==> src/rtl/regfile_host_port_pkg.sv <==
// Shared opcodes, FSM encoding and width defaults for the RegFile host-side sequencer.
package srcv_rf_pkg;

  localparam int RF_DATA_WIDTH = 32;
  localparam int RF_ADDR_W     = 5;

  localparam logic [1:0] OP_WR  = 2'b00;
  localparam logic [1:0] OP_RDP = 2'b01;
  localparam logic [1:0] OP_RSV = 2'b10;
  localparam logic [1:0] OP_CLR = 2'b11;

  localparam logic [2:0] ST_IDLE     = 3'd0;
  localparam logic [2:0] ST_WRITE    = 3'd1;
  localparam logic [2:0] ST_RD_ISSUE = 3'd2;
  localparam logic [2:0] ST_RD_CAPT  = 3'd3;
  localparam logic [2:0] ST_RSP      = 3'd4;
  localparam logic [2:0] ST_CLEAR    = 3'd5;

endpackage

==> src/rtl/regfile_host_port_if.sv <==
// Host command and read-response channels of the RegFile sequencer.
interface regfile_host_port_if
  import srcv_rf_pkg::*;
#(
  parameter int DATA_WIDTH     = RF_DATA_WIDTH,
  parameter int REGFILE_ADDR_W = RF_ADDR_W
);
  logic                      cmd_valid;
  logic                      cmd_ready;
  logic [1:0]                cmd_op;
  logic [REGFILE_ADDR_W-1:0] cmd_addr;
  logic [DATA_WIDTH-1:0]     cmd_wdata;
  logic                      rsp_valid;
  logic                      rsp_ready;
  logic [DATA_WIDTH-1:0]     rsp_data_a;
  logic [DATA_WIDTH-1:0]     rsp_data_b;

  modport master (
    output cmd_valid, cmd_op, cmd_addr, cmd_wdata, rsp_ready,
    input  cmd_ready, rsp_valid, rsp_data_a, rsp_data_b
  );

  modport slave (
    input  cmd_valid, cmd_op, cmd_addr, cmd_wdata, rsp_ready,
    output cmd_ready, rsp_valid, rsp_data_a, rsp_data_b
  );
endinterface

==> src/rtl/regfile_host_port.sv <==
// Sequences host write / pair-read / clear commands onto the RegFile port.
// state       | meaning
// ST_IDLE     | waiting for a command, cmd_ready high
// ST_WRITE    | single write cycle on the RegFile port
// ST_RD_ISSUE | read of addr and addr+1 issued
// ST_RD_CAPT  | RegFile registered outputs captured into the response
// ST_RSP      | response held until rsp_ready
// ST_CLEAR    | one zero write per cycle across the whole depth
module regfile_host_port
  import srcv_rf_pkg::*;
#(
  parameter int DATA_WIDTH     = RF_DATA_WIDTH,
  parameter int REGFILE_ADDR_W = RF_ADDR_W
) (
  input  logic                      clk,
  input  logic                      rst,
  regfile_host_port_if.slave        host,
  output logic                      busy,
  output logic                      err_op,
  output logic                      rf_en,
  output logic                      rf_rw,
  output logic [REGFILE_ADDR_W-1:0] rf_a_ra,
  output logic [REGFILE_ADDR_W-1:0] rf_a_rb,
  output logic [REGFILE_ADDR_W-1:0] rf_a_rd,
  output logic [DATA_WIDTH-1:0]     rf_rd,
  input  logic [DATA_WIDTH-1:0]     rf_ra,
  input  logic [DATA_WIDTH-1:0]     rf_rb
);

  localparam logic [REGFILE_ADDR_W-1:0] LAST_ADDR = '1;
  localparam logic [REGFILE_ADDR_W-1:0] ADDR_ONE  = REGFILE_ADDR_W'(1);

  logic [2:0] state;
  logic [2:0] state_nxt;
  logic       cmd_fire;

  assign host.cmd_ready = (state == ST_IDLE) && !rst;
  assign cmd_fire       = host.cmd_valid && host.cmd_ready;

  always_comb begin
    state_nxt = state;
    case (state)
      ST_IDLE: begin
        if (cmd_fire) begin
          case (host.cmd_op)
            OP_WR:   state_nxt = ST_WRITE;
            OP_RDP:  state_nxt = ST_RD_ISSUE;
            OP_CLR:  state_nxt = ST_CLEAR;
            default: state_nxt = ST_IDLE;
          endcase
        end
      end
      ST_WRITE:    state_nxt = ST_IDLE;
      ST_RD_ISSUE: state_nxt = ST_RD_CAPT;
      ST_RD_CAPT:  state_nxt = ST_RSP;
      ST_RSP:      if (host.rsp_ready) state_nxt = ST_IDLE;
      ST_CLEAR:    if (rf_a_rd == LAST_ADDR) state_nxt = ST_IDLE;
      default:     state_nxt = ST_IDLE;
    endcase
  end

  always_ff @(posedge clk) begin
    if (rst) begin
      state           <= ST_IDLE;
      busy            <= 1'b0;
      err_op          <= 1'b0;
      rf_en           <= 1'b0;
      rf_rw           <= 1'b0;
      rf_a_ra         <= '0;
      rf_a_rb         <= '0;
      rf_a_rd         <= '0;
      rf_rd           <= '0;
      host.rsp_valid  <= 1'b0;
      host.rsp_data_a <= '0;
      host.rsp_data_b <= '0;
    end else begin
      state <= state_nxt;
      busy  <= (state_nxt != ST_IDLE);
      rf_en <= 1'b0;
      case (state)
        ST_IDLE: begin
          if (cmd_fire) begin
            case (host.cmd_op)
              OP_WR: begin
                rf_en   <= 1'b1;
                rf_rw   <= 1'b0;
                rf_a_rd <= host.cmd_addr;
                rf_rd   <= host.cmd_wdata;
              end
              OP_RDP: begin
                rf_en   <= 1'b1;
                rf_rw   <= 1'b1;
                rf_a_ra <= host.cmd_addr;
                rf_a_rb <= host.cmd_addr + ADDR_ONE;
              end
              OP_CLR: begin
                rf_en   <= 1'b1;
                rf_rw   <= 1'b0;
                rf_a_rd <= '0;
                rf_rd   <= '0;
              end
              OP_RSV:  err_op <= 1'b1;
              default: ;
            endcase
          end
        end
        ST_RD_CAPT: begin
          host.rsp_data_a <= rf_ra;
          host.rsp_data_b <= rf_rb;
          host.rsp_valid  <= 1'b1;
        end
        ST_RSP: begin
          if (host.rsp_ready) host.rsp_valid <= 1'b0;
        end
        ST_CLEAR: begin
          // rf_a_rd doubles as the clear counter; the last write leaves it at depth-1
          if (rf_a_rd != LAST_ADDR) begin
            rf_en   <= 1'b1;
            rf_a_rd <= rf_a_rd + ADDR_ONE;
          end
        end
        default: ;
      endcase
    end
  end

endmodule

==> src/flat_wrapper.sv <==
// flat-port wrapper written by rule: the top's interface ports become plain ports
module regfile_host_port_flat import srcv_rf_pkg::*;
#(
  parameter int DATA_WIDTH     = RF_DATA_WIDTH,
  parameter int REGFILE_ADDR_W = RF_ADDR_W
)
  (clk, rst, busy, err_op, rf_en, rf_rw, rf_a_ra, rf_a_rb, rf_a_rd, rf_rd, rf_ra, rf_rb, host_cmd_valid, host_cmd_op, host_cmd_addr, host_cmd_wdata, host_rsp_ready, host_cmd_ready, host_rsp_valid, host_rsp_data_a, host_rsp_data_b);
  regfile_host_port_if #(.DATA_WIDTH(DATA_WIDTH), .REGFILE_ADDR_W(REGFILE_ADDR_W)) host_i ();
  input  logic clk;
  input  logic rst;
  output logic busy;
  output logic err_op;
  output logic rf_en;
  output logic rf_rw;
  output logic [REGFILE_ADDR_W-1:0] rf_a_ra;
  output logic [REGFILE_ADDR_W-1:0] rf_a_rb;
  output logic [REGFILE_ADDR_W-1:0] rf_a_rd;
  output logic [DATA_WIDTH-1:0] rf_rd;
  input  logic [DATA_WIDTH-1:0] rf_ra;
  input  logic [DATA_WIDTH-1:0] rf_rb;
  input wire logic [$bits(host_i.cmd_valid)-1:0] host_cmd_valid;
  input wire logic [$bits(host_i.cmd_op)-1:0] host_cmd_op;
  input wire logic [$bits(host_i.cmd_addr)-1:0] host_cmd_addr;
  input wire logic [$bits(host_i.cmd_wdata)-1:0] host_cmd_wdata;
  input wire logic [$bits(host_i.rsp_ready)-1:0] host_rsp_ready;
  output wire logic [$bits(host_i.cmd_ready)-1:0] host_cmd_ready;
  output wire logic [$bits(host_i.rsp_valid)-1:0] host_rsp_valid;
  output wire logic [$bits(host_i.rsp_data_a)-1:0] host_rsp_data_a;
  output wire logic [$bits(host_i.rsp_data_b)-1:0] host_rsp_data_b;
  assign host_i.cmd_valid = host_cmd_valid;
  assign host_i.cmd_op = host_cmd_op;
  assign host_i.cmd_addr = host_cmd_addr;
  assign host_i.cmd_wdata = host_cmd_wdata;
  assign host_i.rsp_ready = host_rsp_ready;
  assign host_cmd_ready = host_i.cmd_ready;
  assign host_rsp_valid = host_i.rsp_valid;
  assign host_rsp_data_a = host_i.rsp_data_a;
  assign host_rsp_data_b = host_i.rsp_data_b;
  regfile_host_port #(.DATA_WIDTH(DATA_WIDTH), .REGFILE_ADDR_W(REGFILE_ADDR_W)) u_core (.clk(clk), .rst(rst), .host(host_i), .busy(busy), .err_op(err_op), .rf_en(rf_en), .rf_rw(rf_rw), .rf_a_ra(rf_a_ra), .rf_a_rb(rf_a_rb), .rf_a_rd(rf_a_rd), .rf_rd(rf_rd), .rf_ra(rf_ra), .rf_rb(rf_rb));
endmodule
==> config.mk <==
export PLATFORM = asap7
export DESIGN_NAME = regfile_host_port_flat
export DESIGN_NICKNAME = d
export VERILOG_FILES = /design/src/rtl/regfile_host_port_pkg.sv /design/src/rtl/regfile_host_port_if.sv /design/src/rtl/regfile_host_port.sv /design/src/flat_wrapper.sv
export SDC_FILE = /design/constraint.sdc
export NUM_CORES = 1
export LEC_CHECK = 0
export ABC_AREA = 0
export BUFFER_PORTS_ARGS = -buffer_cell BUFx2_ASAP7_75t_R
export CAP_MARGIN = 20
export CORE_MARGIN = 2
export CORE_UTILIZATION = 35
export CORNER = BC
export CTS_CLUSTER_SIZE = 24
export DETAILED_ROUTE_END_ITERATION = 8
export GPL_TIMING_DRIVEN = 1
export SLEW_MARGIN = 0
export SYNTH_ARGS = -nofsm -noshare
export SYNTH_HDL_FRONTEND = slang
export SYNTH_SLANG_ARGS = --single-unit
==> constraint.sdc <==
# times in ps, capacitances in fF
create_clock -name clk -period 190 [get_ports clk]
set_clock_uncertainty 10 [all_clocks]
set_input_delay 38 -clock clk [delete_from_list [all_inputs] [get_ports clk]]
set_output_delay 38 -clock clk [all_outputs]
set_load 2 [all_outputs]
==> results of run 1 <==
-- tightest hold or removal path: cells and delay by family --
kind	cells	cell delay, ps
buf+inv	3	34
compound gates	1	13
-- layer usage --
metal / vias up / wire [microns] / global-route usage
M7: - / 0 / 0
M6: 0 / 0 / 0
M5: 0 / 176 / 0.0413
M4: 156 / 248 / 0.0380
M3: 439 / 953 / 0.137
M2: 3234 / 754 / 0.146
M1: 2426 / - / -
-- registers in the layout, summed over array words and instances, names as in the netlist --
signal                  cells
u_core.host.rsp_data_a     32
u_core.rf_a_rd              5
u_core.state                3
u_core.rf_a_ra              5
u_core.rf_rd               32
u_core.host.rsp_valid       1
u_core.rf_a_rb              5
u_core.busy                 1
u_core.host.rsp_data_b     32
u_core.rf_en                1
u_core.err_op               1
u_core.rf_rw                1
-- cells by family after synthesis --
| group | after synthesis | synth area share |
|---|---|---|
| buf+inv | 169 | 0.131 |
| xor+xnor | 7 | 0.0158 |
| simple gates | 106 | 0.138 |
| compound gates | 138 | 0.232 |
| flops | 119 | 0.484 |
-- final timing paths --
kind,depth (start not counted),from,endpoint,slack (ps)
hold reg to reg,1,u_core.rf_a_rb[2],u_core.rf_a_rb[2],31
setup reg to reg,7,u_core.state[2],u_core.rf_a_rd[1],-5
hold / removal,4,host_cmd_wdata[16],u_core.rf_rd[16],3
setup / recovery,3,u_core.state[0],host_cmd_ready,-10
-- cell usage after synthesis --
master    number  share of area
AND5x2         1         0.0041
NAND3x1        1         0.0022
OA21x2         5         0.0071
BUFx3         10          0.012
AND5x1         1         0.0016
AOI21x1        3         0.0049
NAND2x1        7         0.0085
AND2x4         1         0.0020
OR3x1          3         0.0037
OR2x2         65          0.079
AOI211x1       7          0.017
DFFHQNx1     119           0.48
XNOR2x2        6          0.013
AND2x2         5         0.0061
AND3x4         1         0.0028
OR5x1          2         0.0033
OR4x1          1         0.0014
OAI21x1        1         0.0016
AO221x1        2         0.0041
BUFx2         25          0.025
AND3x1        13          0.016
NAND2x2        1         0.0020
XOR2x1         1         0.0024
AOI221x1       3         0.0085
INVx1        126          0.077
AND4x1         2         0.0028
OA211x2       72           0.12
AO21x1         8         0.0098
BUFx6f         8          0.016
NOR2x1         2         0.0024
AO32x1        35          0.057
AO22x1         1         0.0018
OA31x2         1         0.0030
-- power groups by stage --
stage	registers [mW]	logic (mW)	clock network (mW)
final	0.981	0.240	1.29
after global routing	0.981	0.250	1.34
after CTS	0.980	0.234	1.30
after detailed placement	1.01	0.195	0
after global placement	1.01	0.194	0
after floorplan	1.01	0.108	0
-- timing repair --
| item | in CTS | in global routing |
|---|---|---|
| cloned | 1 | 4 |
| pin swaps | 7 | 15 |
| hold buffers | 71 | 4 |
| gates resized for setup | 7 | 27 |
| setup buffers | 8 | 5 |
| hold endpoints to repair | 49 | 4 |
| setup endpoints to repair | 32 | 113 |
-- layout make-up --
type                    count  share of cell area
clock buffers              27              0.0549
clock inverters             5             0.00445
inverters                 126              0.0530
multi-input cells         251               0.266
flip-flops and latches    119               0.331
well taps                 104              0.0289
repair buffers            340               0.261
-- stage by stage --
step | area, sq um | hold slack [ps]
2_1_floorplan | 71.8 | 24.7
3_3_place_gp | 90.5 | 30.6
3_5_place_dp | 90.5 | 30.8
4_1_cts | 103 | 1.01
5_1_grt | 105 | 0.00769
6_report | 105 | 2.87
-- layout by cell type, fill, tap and decap left out, drive strengths merged, types with 5 or more instances in the layout --
cell and n:
OA21 5, XNOR2 6, AO21 8, OR2 65, INV 131, OA211 72, DFFHQN 119, NAND2 8
BUF 367, AND2 6, AND3 14, AOI211 7, AO32 35
==> reports/metrics.yaml, run 1 <==
drv_cap: 0
ir_drop_mv: 7.59
worstSkewPairLatency_ps: 61
crit_required_ps: 142
row_count: 52
dieHeight_microns: 18.3
die_x_microns: 18.3
synth-seq-cells: 119
cts.sinks: 119
worstSetupPathType: "flip-flop to primary output"
setup_viol: 34
pre_cts_slack_ps: -4.24
rsz0062_at_grt: "yes"
cts.path.max_buffers: 2
netlist_instances: 539
total_power_mw: 2.51
worstPathMaxFanout: 2
hold_viol: 0
io_buffers: 223
cpLargestDelayFamily: "flip-flops"
post_drt_wl_per_cell_microns: 2.19
area_growth_pct: 46.2
setup_ws_ps: -10.1
nNetsFinal: 962
grt_pass1_wl_microns: 3150
path_buf_inv: 1
cts_buffers: 17
hpwl_microns: 1580
pwr-share-clk: 0.514
yosysWarnings: 1
seqCellArea_sq_um: 34.7
design.die.area_sq_um: 336
min_path_type: "input port to flip-flop"
drc: 0
final_max_slew_viol_count: 0
max-slew-margin-rel: 0.692
drtIter0Drc: 195
p_leak_nw: 77.6
start_util: 0.359
timing.fmax_mhz: 5000
grt.total_usage: 0.0734
status: "complete, but fails checks"
pwr-share-seq: 0.391
grt_pass1_vias: 5912
diodes: 0
max_slew.worst_pin.slew_ps: 98.6
synth_seq_area_share: 0.484
cp.arrival_ps: 152
synth_area_sq_um: 71.8
place_inst: 852
ios: 224
p_int_mw: 1.98
cts_tree: "built"
clk_pin_slew_ps: 12
drive_gt1_frac: 0.620
end_kind: "primary output"
n_fill_cell: 1049
final_cells: 972
grt_start_max_net_pins: 72
firstDrtPassIters: 4
crit_chain: "AND2x4, AND3x1, BUFx3"
antenna_left: 0
post-route-min-period_ps: 200
max_stage_delay_ps: 43
synth.avg_cell_area_sq_um: 0.133
setup_tns_ps: -80.8
core_sq_um: 200
routed_wl_microns: 2130
synth_fp_nets: 646
power.net_switching_mw: 0.532
fin_util: 0.524
synthDistinctLibCells: 33
cts-root-buf: "BUFx4"
powerDensity_nw_per_um2: 23900
multiInputGateArea_sq_um: 27.9
viasPerCell: 6.44
routabilityCongestion: 0.558
startpoint_type: "flip-flop"
fin_crit_sh: 1.05
vias: 6255
sw_frac_of_total: 0.212
grt-ovfl-total: 0
h-tree-depth: 4
power_frac_comb: 0.096
violations: "negative setup slack"
cpMaxStageDelayCell: "DFFHQNx2"
Note: power is estimated with default switching activity, not from simulation.
==> run 2: changes to the inputs <==
==> constraint.sdc (replaced) <==
# times in ps, capacitances in fF
create_clock -name clk -period 190 [get_ports clk]
set_clock_uncertainty 10 [all_clocks]
set_input_delay 19 -clock clk [delete_from_list [all_inputs] [get_ports clk]]
set_output_delay 19 -clock clk [all_outputs]
set_load 2 [all_outputs]
==> run 2 against run 1 <==
Compared with the run above: the flow still finishes with violations (negative setup slack); routed wire length grew 15%; hold slack is essentially flat; flip-flop and latch count stayed put; clock power up 6%; sequential power barely moved; first-iteration DRC count shrank 14%; final area is 13% higher; total power grew 6.8%; global-route usage up 0.48 points; non-clock buffer count rose by 201; cell count up 21%; critical path type unchanged; largest power group unchanged.
==> reports/metrics.yaml, run 2 (synthesized netlist as in run 1, its figures left out) <==
status: "complete, but fails checks"
violations: "negative setup slack"
clk_pin_slew_ps: 11
wl_m3_microns: 1150
regToRegSetupSlack_ps: -1
post-route-min-period_ps: 195
grt_pass1_vias: 6376
final_max_slew_viol_count: 0
area_growth_pct: 65.1
fin_util: 0.592
power_frac_comb: 0.125
min_to: "u_core.busy"
timing.fmax_mhz: 5120
drive_gt1_frac: 0.688
layout_common_cells: "504 x BUFx2, 125 x INVx1, 118 x DFFHQNx1"
grt_start_max_net_pins: 52
max_slew.worst_pin.slew_ps: 60.1
reg_top3: "u_core.host.rsp_data_a (32), u_core.host.rsp_data_b (32), u_core.rf_rd (32)"
n_fill_cell: 912
hold_path.startpoint: "host_rsp_ready"
hold_slack_ps: 2.87
worstSkewPairLatency_ps: 61
r2r_end: "u_core.rf_a_rd[1]"
powerDensity_nw_per_um2: 22600
grt.total_usage: 0.0782
busiest_layer: "M2"
start_util: 0.359
firstDrtPassIters: 4
gr-usage-m3: 0.149
antenna_left: 0
p_leak_nw: 83.3
cts_buffers: 17
cts.path.max_buffers: 2
min_path_type: "input port to flip-flop"
grt_use_m4: 0.0372
layout_commonest_cell: "BUFx2"
pre_cts_slack_ps: -12.6
row_count: 52
hold_depth: 5
ios: 224
cts.sinks: 119
r2r_start: "u_core.state[2]"
ir_drop_mv: 9.05
m2_length_microns: 852
setup_viol: 5
diodes: 0
power.net_switching_mw: 0.554
routabilityCongestion: 0.545
rsz0062_at_grt: "yes"
crit_required_ps: 161
die_x_microns: 18.3
viasPerCell: 6.22
crit_chain: "AND2x4, BUFx6f, AND3x1, BUFx3"
core_sq_um: 200
cts-root-buf: "BUFx4"
drc: 0
fin_crit_sh: 1.03
dieHeight_microns: 18.3
cp.arrival_ps: 166
max-slew-margin-rel: 0.812
worstPathMaxFanout: 3
pwr-share-clk: 0.509
grt_pass1_wl_microns: 3390
cts_tree: "built"
hold_viol: 0
nNetsFinal: 1163
use_m2: 0.165
h-tree-depth: 4
p_int_mw: 2.13
cpMaxStageDelayCell: "DFFHQNx1"
total_power_mw: 2.68
end_kind: "primary output"
max_stage_delay_ps: 44
drtIter0Drc: 168
grt-ovfl-total: 0
drv_cap: 0
ff2ff_path_depth: 6
setup_ws_ps: -5.49
wl_m4_microns: 291
post_drt_wl_per_cell_microns: 2.09
design.die.area_sq_um: 336
vias: 7294
pwr-share-seq: 0.365
io_buffers: 223
startpoint_type: "flip-flop"
hpwl_microns: 1580
worstSetupPathType: "flip-flop to primary output"
routed_wl_microns: 2460
sw_frac_of_total: 0.207
run 2: worst max-delay path, delay by kind of cell (launching register included):
family	cells	cell delay, ps
and+or+nand+nor	2	36
buffers and inverters	2	26
DFF	1	44
run 2: layer usage:
layer / part of all wire / vias to the layer above
M5: 0.068 / 0
M2: 0.35 / 3762
M1: - / 2827
M6: 0 / 0
M7: 0 / -
M3: 0.47 / 564
M4: 0.12 / 141
run 2: power groups by stage:
stage	sequential [mW]	clock (mW)	combinational (mW)
after floorplan	1.01	0	0.108
after global placement	1.01	0	0.193
after detailed placement	1.01	0	0.194
after CTS	0.980	1.38	0.283
after global routing	0.979	1.41	0.349
final	0.980	1.37	0.336
run 2: metrics by stage:
| step | setup TNS [ps] | std cells | area (sq um) |
|---|---|---|---|
| 2_1_floorplan | 0 | 539 | 71.8 |
| 3_3_place_gp | -159 | 853 | 90.5 |
| 3_5_place_dp | -219 | 853 | 90.5 |
| 4_1_cts | -9.11 | 1070 | 111 |
| 5_1_grt | -50.2 | 1173 | 118 |
| 6_report | -7.48 | 1173 | 118 |
run 2: what timing repair did:
| action | CTS | global route |
|---|---|---|
| endpoints found under the setup margin | 42 | 61 |
| setup buffers | 5 | 1 |
| gates cloned | 1 | 0 |
| endpoints found under the hold margin | 118 | 51 |
| hold buffers | 179 | 102 |
| resized for setup | 6 | 4 |
| pin swaps | 6 | 18 |
run 2: cell type report:
class                      count  area [sq um]  area share
clock buffer                  28          6.27      0.0529
inverter                     126          5.53      0.0466
multi-input combinational    251          27.8       0.234
clock inverter                 4         0.365     0.00308
tap                          104          3.03      0.0256
sequential                   119          34.7       0.293
timing repair buffer         541          40.8       0.344
run 2: how the worst max path moves through the flow:
stage                    start                 to  slack (ps)  cells after the start
2_1_floorplan  u_core.state[2]   u_core.rf_rd[10]           7                      6
3_3_place_gp   u_core.state[0]  u_core.rf_a_ra[1]         -11                      5
3_5_place_dp   u_core.state[0]  u_core.rf_a_ra[2]         -13                      5
4_1_cts        u_core.state[2]     host_cmd_ready          -8                      4
5_1_grt        u_core.state[2]     host_cmd_ready         -12                      4
6_report       u_core.state[2]     host_cmd_ready          -5                      4
==> run 3: changes to the inputs <==
PLACE_DENSITY = 0.69   (was unset)
clock period = 211 ps   (was 190 ps; I/O delays follow)
==> run 3 against run 2 <==
Compared with the run above: the flow now finishes without violations; flip-flop and latch count unchanged; sequential power shrank 9.6%; clock power shrank 9%; die area did not move; non-clock buffer count decreased by 27; via count shrank 3.1%; sequential share of layout area is 0.76 points higher; critical path type is now flip-flop to flip-flop; critical endpoint is now u_core.rf_rd[29].
==> reports/metrics.yaml, run 3 (synthesized netlist as in run 1, its figures left out) <==
p_leak_nw: 79.1
crit_required_ps: 254
drive_gt1_frac: 0.679
grt_start_max_net_pins: 69
area_growth_pct: 61.0
setup_tns_ps: 0
drc: 0
drtIter0Drc: 197
row_count: 52
vias: 7068
routed_wl_microns: 2360
cts.sinks: 119
firstDrtPassIters: 4
n_fill_cell: 917
grt.total_usage: 0.0770
post_dp_cell_area_sq_um: 88.7
fin_area_sq_um: 116
worstPathMaxFanout: 32
fin_crit_sh: 0.970
grt_pass1_vias: 6219
cpLargestDelayFamily: "simple AND/OR/NAND/NOR gates"
startpoint_type: "flip-flop"
crit_chain: "AND2x4, AND5x2, AND3x4, AO32x1, BUFx2"
viasPerCell: 6.17
min_path_type: "input port to flip-flop"
grt-ovfl-total: 0
cts.path.max_buffers: 2
diodes: 0
post_drt_wl_per_cell_microns: 2.06
drv_cap: 0
rsz0062_at_grt: "no"
final_cells: 1146
max_slew.worst_pin.slew_ps: 90.2
design.die.area_sq_um: 336
seqCellArea_sq_um: 34.7
cp.arrival_ps: 247
ios: 224
setup_ws_ps: 6.43
worstSetupPathType: "flip-flop to flip-flop"
hold_viol: 0
hpwl_microns: 1500
worstSkewPairLatency_ps: 61
layout_commonest_cell: "BUFx2"
end_kind: "flip-flop"
cts_setup_buffers: 0
cts_buffers: 17
antenna_left: 0
core_sq_um: 200
max_stage_delay_ps: 52
reg_top3: "u_core.host.rsp_data_a (32), u_core.host.rsp_data_b (32), u_core.rf_rd (32)"
layout_common_cells: "500 x BUFx2, 125 x INVx1, 117 x DFFHQNx1"
pre_cts_slack_ps: 2.62
nNetsFinal: 1136
path_buf_inv: 1
cts_tree: "built"
h-tree-depth: 4
ir_drop_mv: 7.70
hold_slack_ps: 2.33
die_x_microns: 18.3
max-slew-margin-rel: 0.718
timing.fmax_mhz: 4890
io_buffers: 223
multiInputGateArea_sq_um: 27.7
clk_pin_slew_ps: 12
status: "complete, no violations"
dieHeight_microns: 18.3
cts-root-buf: "BUFx4"
post-route-min-period_ps: 205
cpMaxStageDelayCell: "DFFHQNx2"
grt_pass1_wl_microns: 3340
place_inst: 838
powerDensity_nw_per_um2: 20900
routabilityCongestion: 0.543
setup_viol: 0
final_max_slew_viol_count: 0
start_util: 0.359
==> run 3: area by class of cell <==
type                    instances  area share
clock buffers                  28      0.0550
clock inverters                 4     0.00303
inverters                     126      0.0478
multi-input cells             251       0.240
flip-flops and latches        119       0.301
well taps                     104      0.0262
repair buffers                514       0.328
==> run 3: tightest hold or removal path, stage by stage <==
cell and delay, ps:
BUFx2 13, BUFx3 22, AND3x1 21, AOI211x1 8
==> run 3: path summary, 6_finish.rpt <==
path / end / startpoint / cells past startpoint / slack, ps
worst min-delay path: u_core.rf_a_rb[0] / host_cmd_op[0] / 4 / 2
worst min register to register: u_core.rf_a_rb[0] / u_core.rf_a_rb[0] / 1 / 31
worst max-delay path: u_core.rf_rd[29] / u_core.state[0] / 5 / 6
worst max register to register: u_core.rf_rd[29] / u_core.state[0] / 5 / 6
==> run 3: power breakdown <==
group / total (mW) / internal (mW) / switching (mW)
Combinational: 0.278 / 0.170 / 0.108
Sequential: 0.886 / 0.876 / 0.00920
Clock: 1.25 / 0.865 / 0.386
==> run 3: routing by layer <==
layer,routed length (microns),global-route usage
M2,802,0.159
M3,1110,0.143
M4,298,0.0428
M7,0,0
M5,154,0.0347
M6,0,0
==> run 3: what timing repair did <==
| item | CTS | global route |
|---|---|---|
| hold endpoints to repair | 117 | 53 |
| setup endpoints to repair | 0 | 35 |
| hold buffers | 176 | 100 |
| resized for setup | 0 | 2 |
==> run 3: stage by stage <==
| step | total power, mW | utilization |
|---|---|---|
| 5_1_grt | 2.47 | 0.577 |
| 3_3_place_gp | 1.07 | 0.443 |
| 2_1_floorplan | 1.01 | - |
| 6_report | 2.42 | 0.577 |
| 4_1_cts | 2.38 | 0.541 |
| 3_5_place_dp | 1.07 | 0.443 |
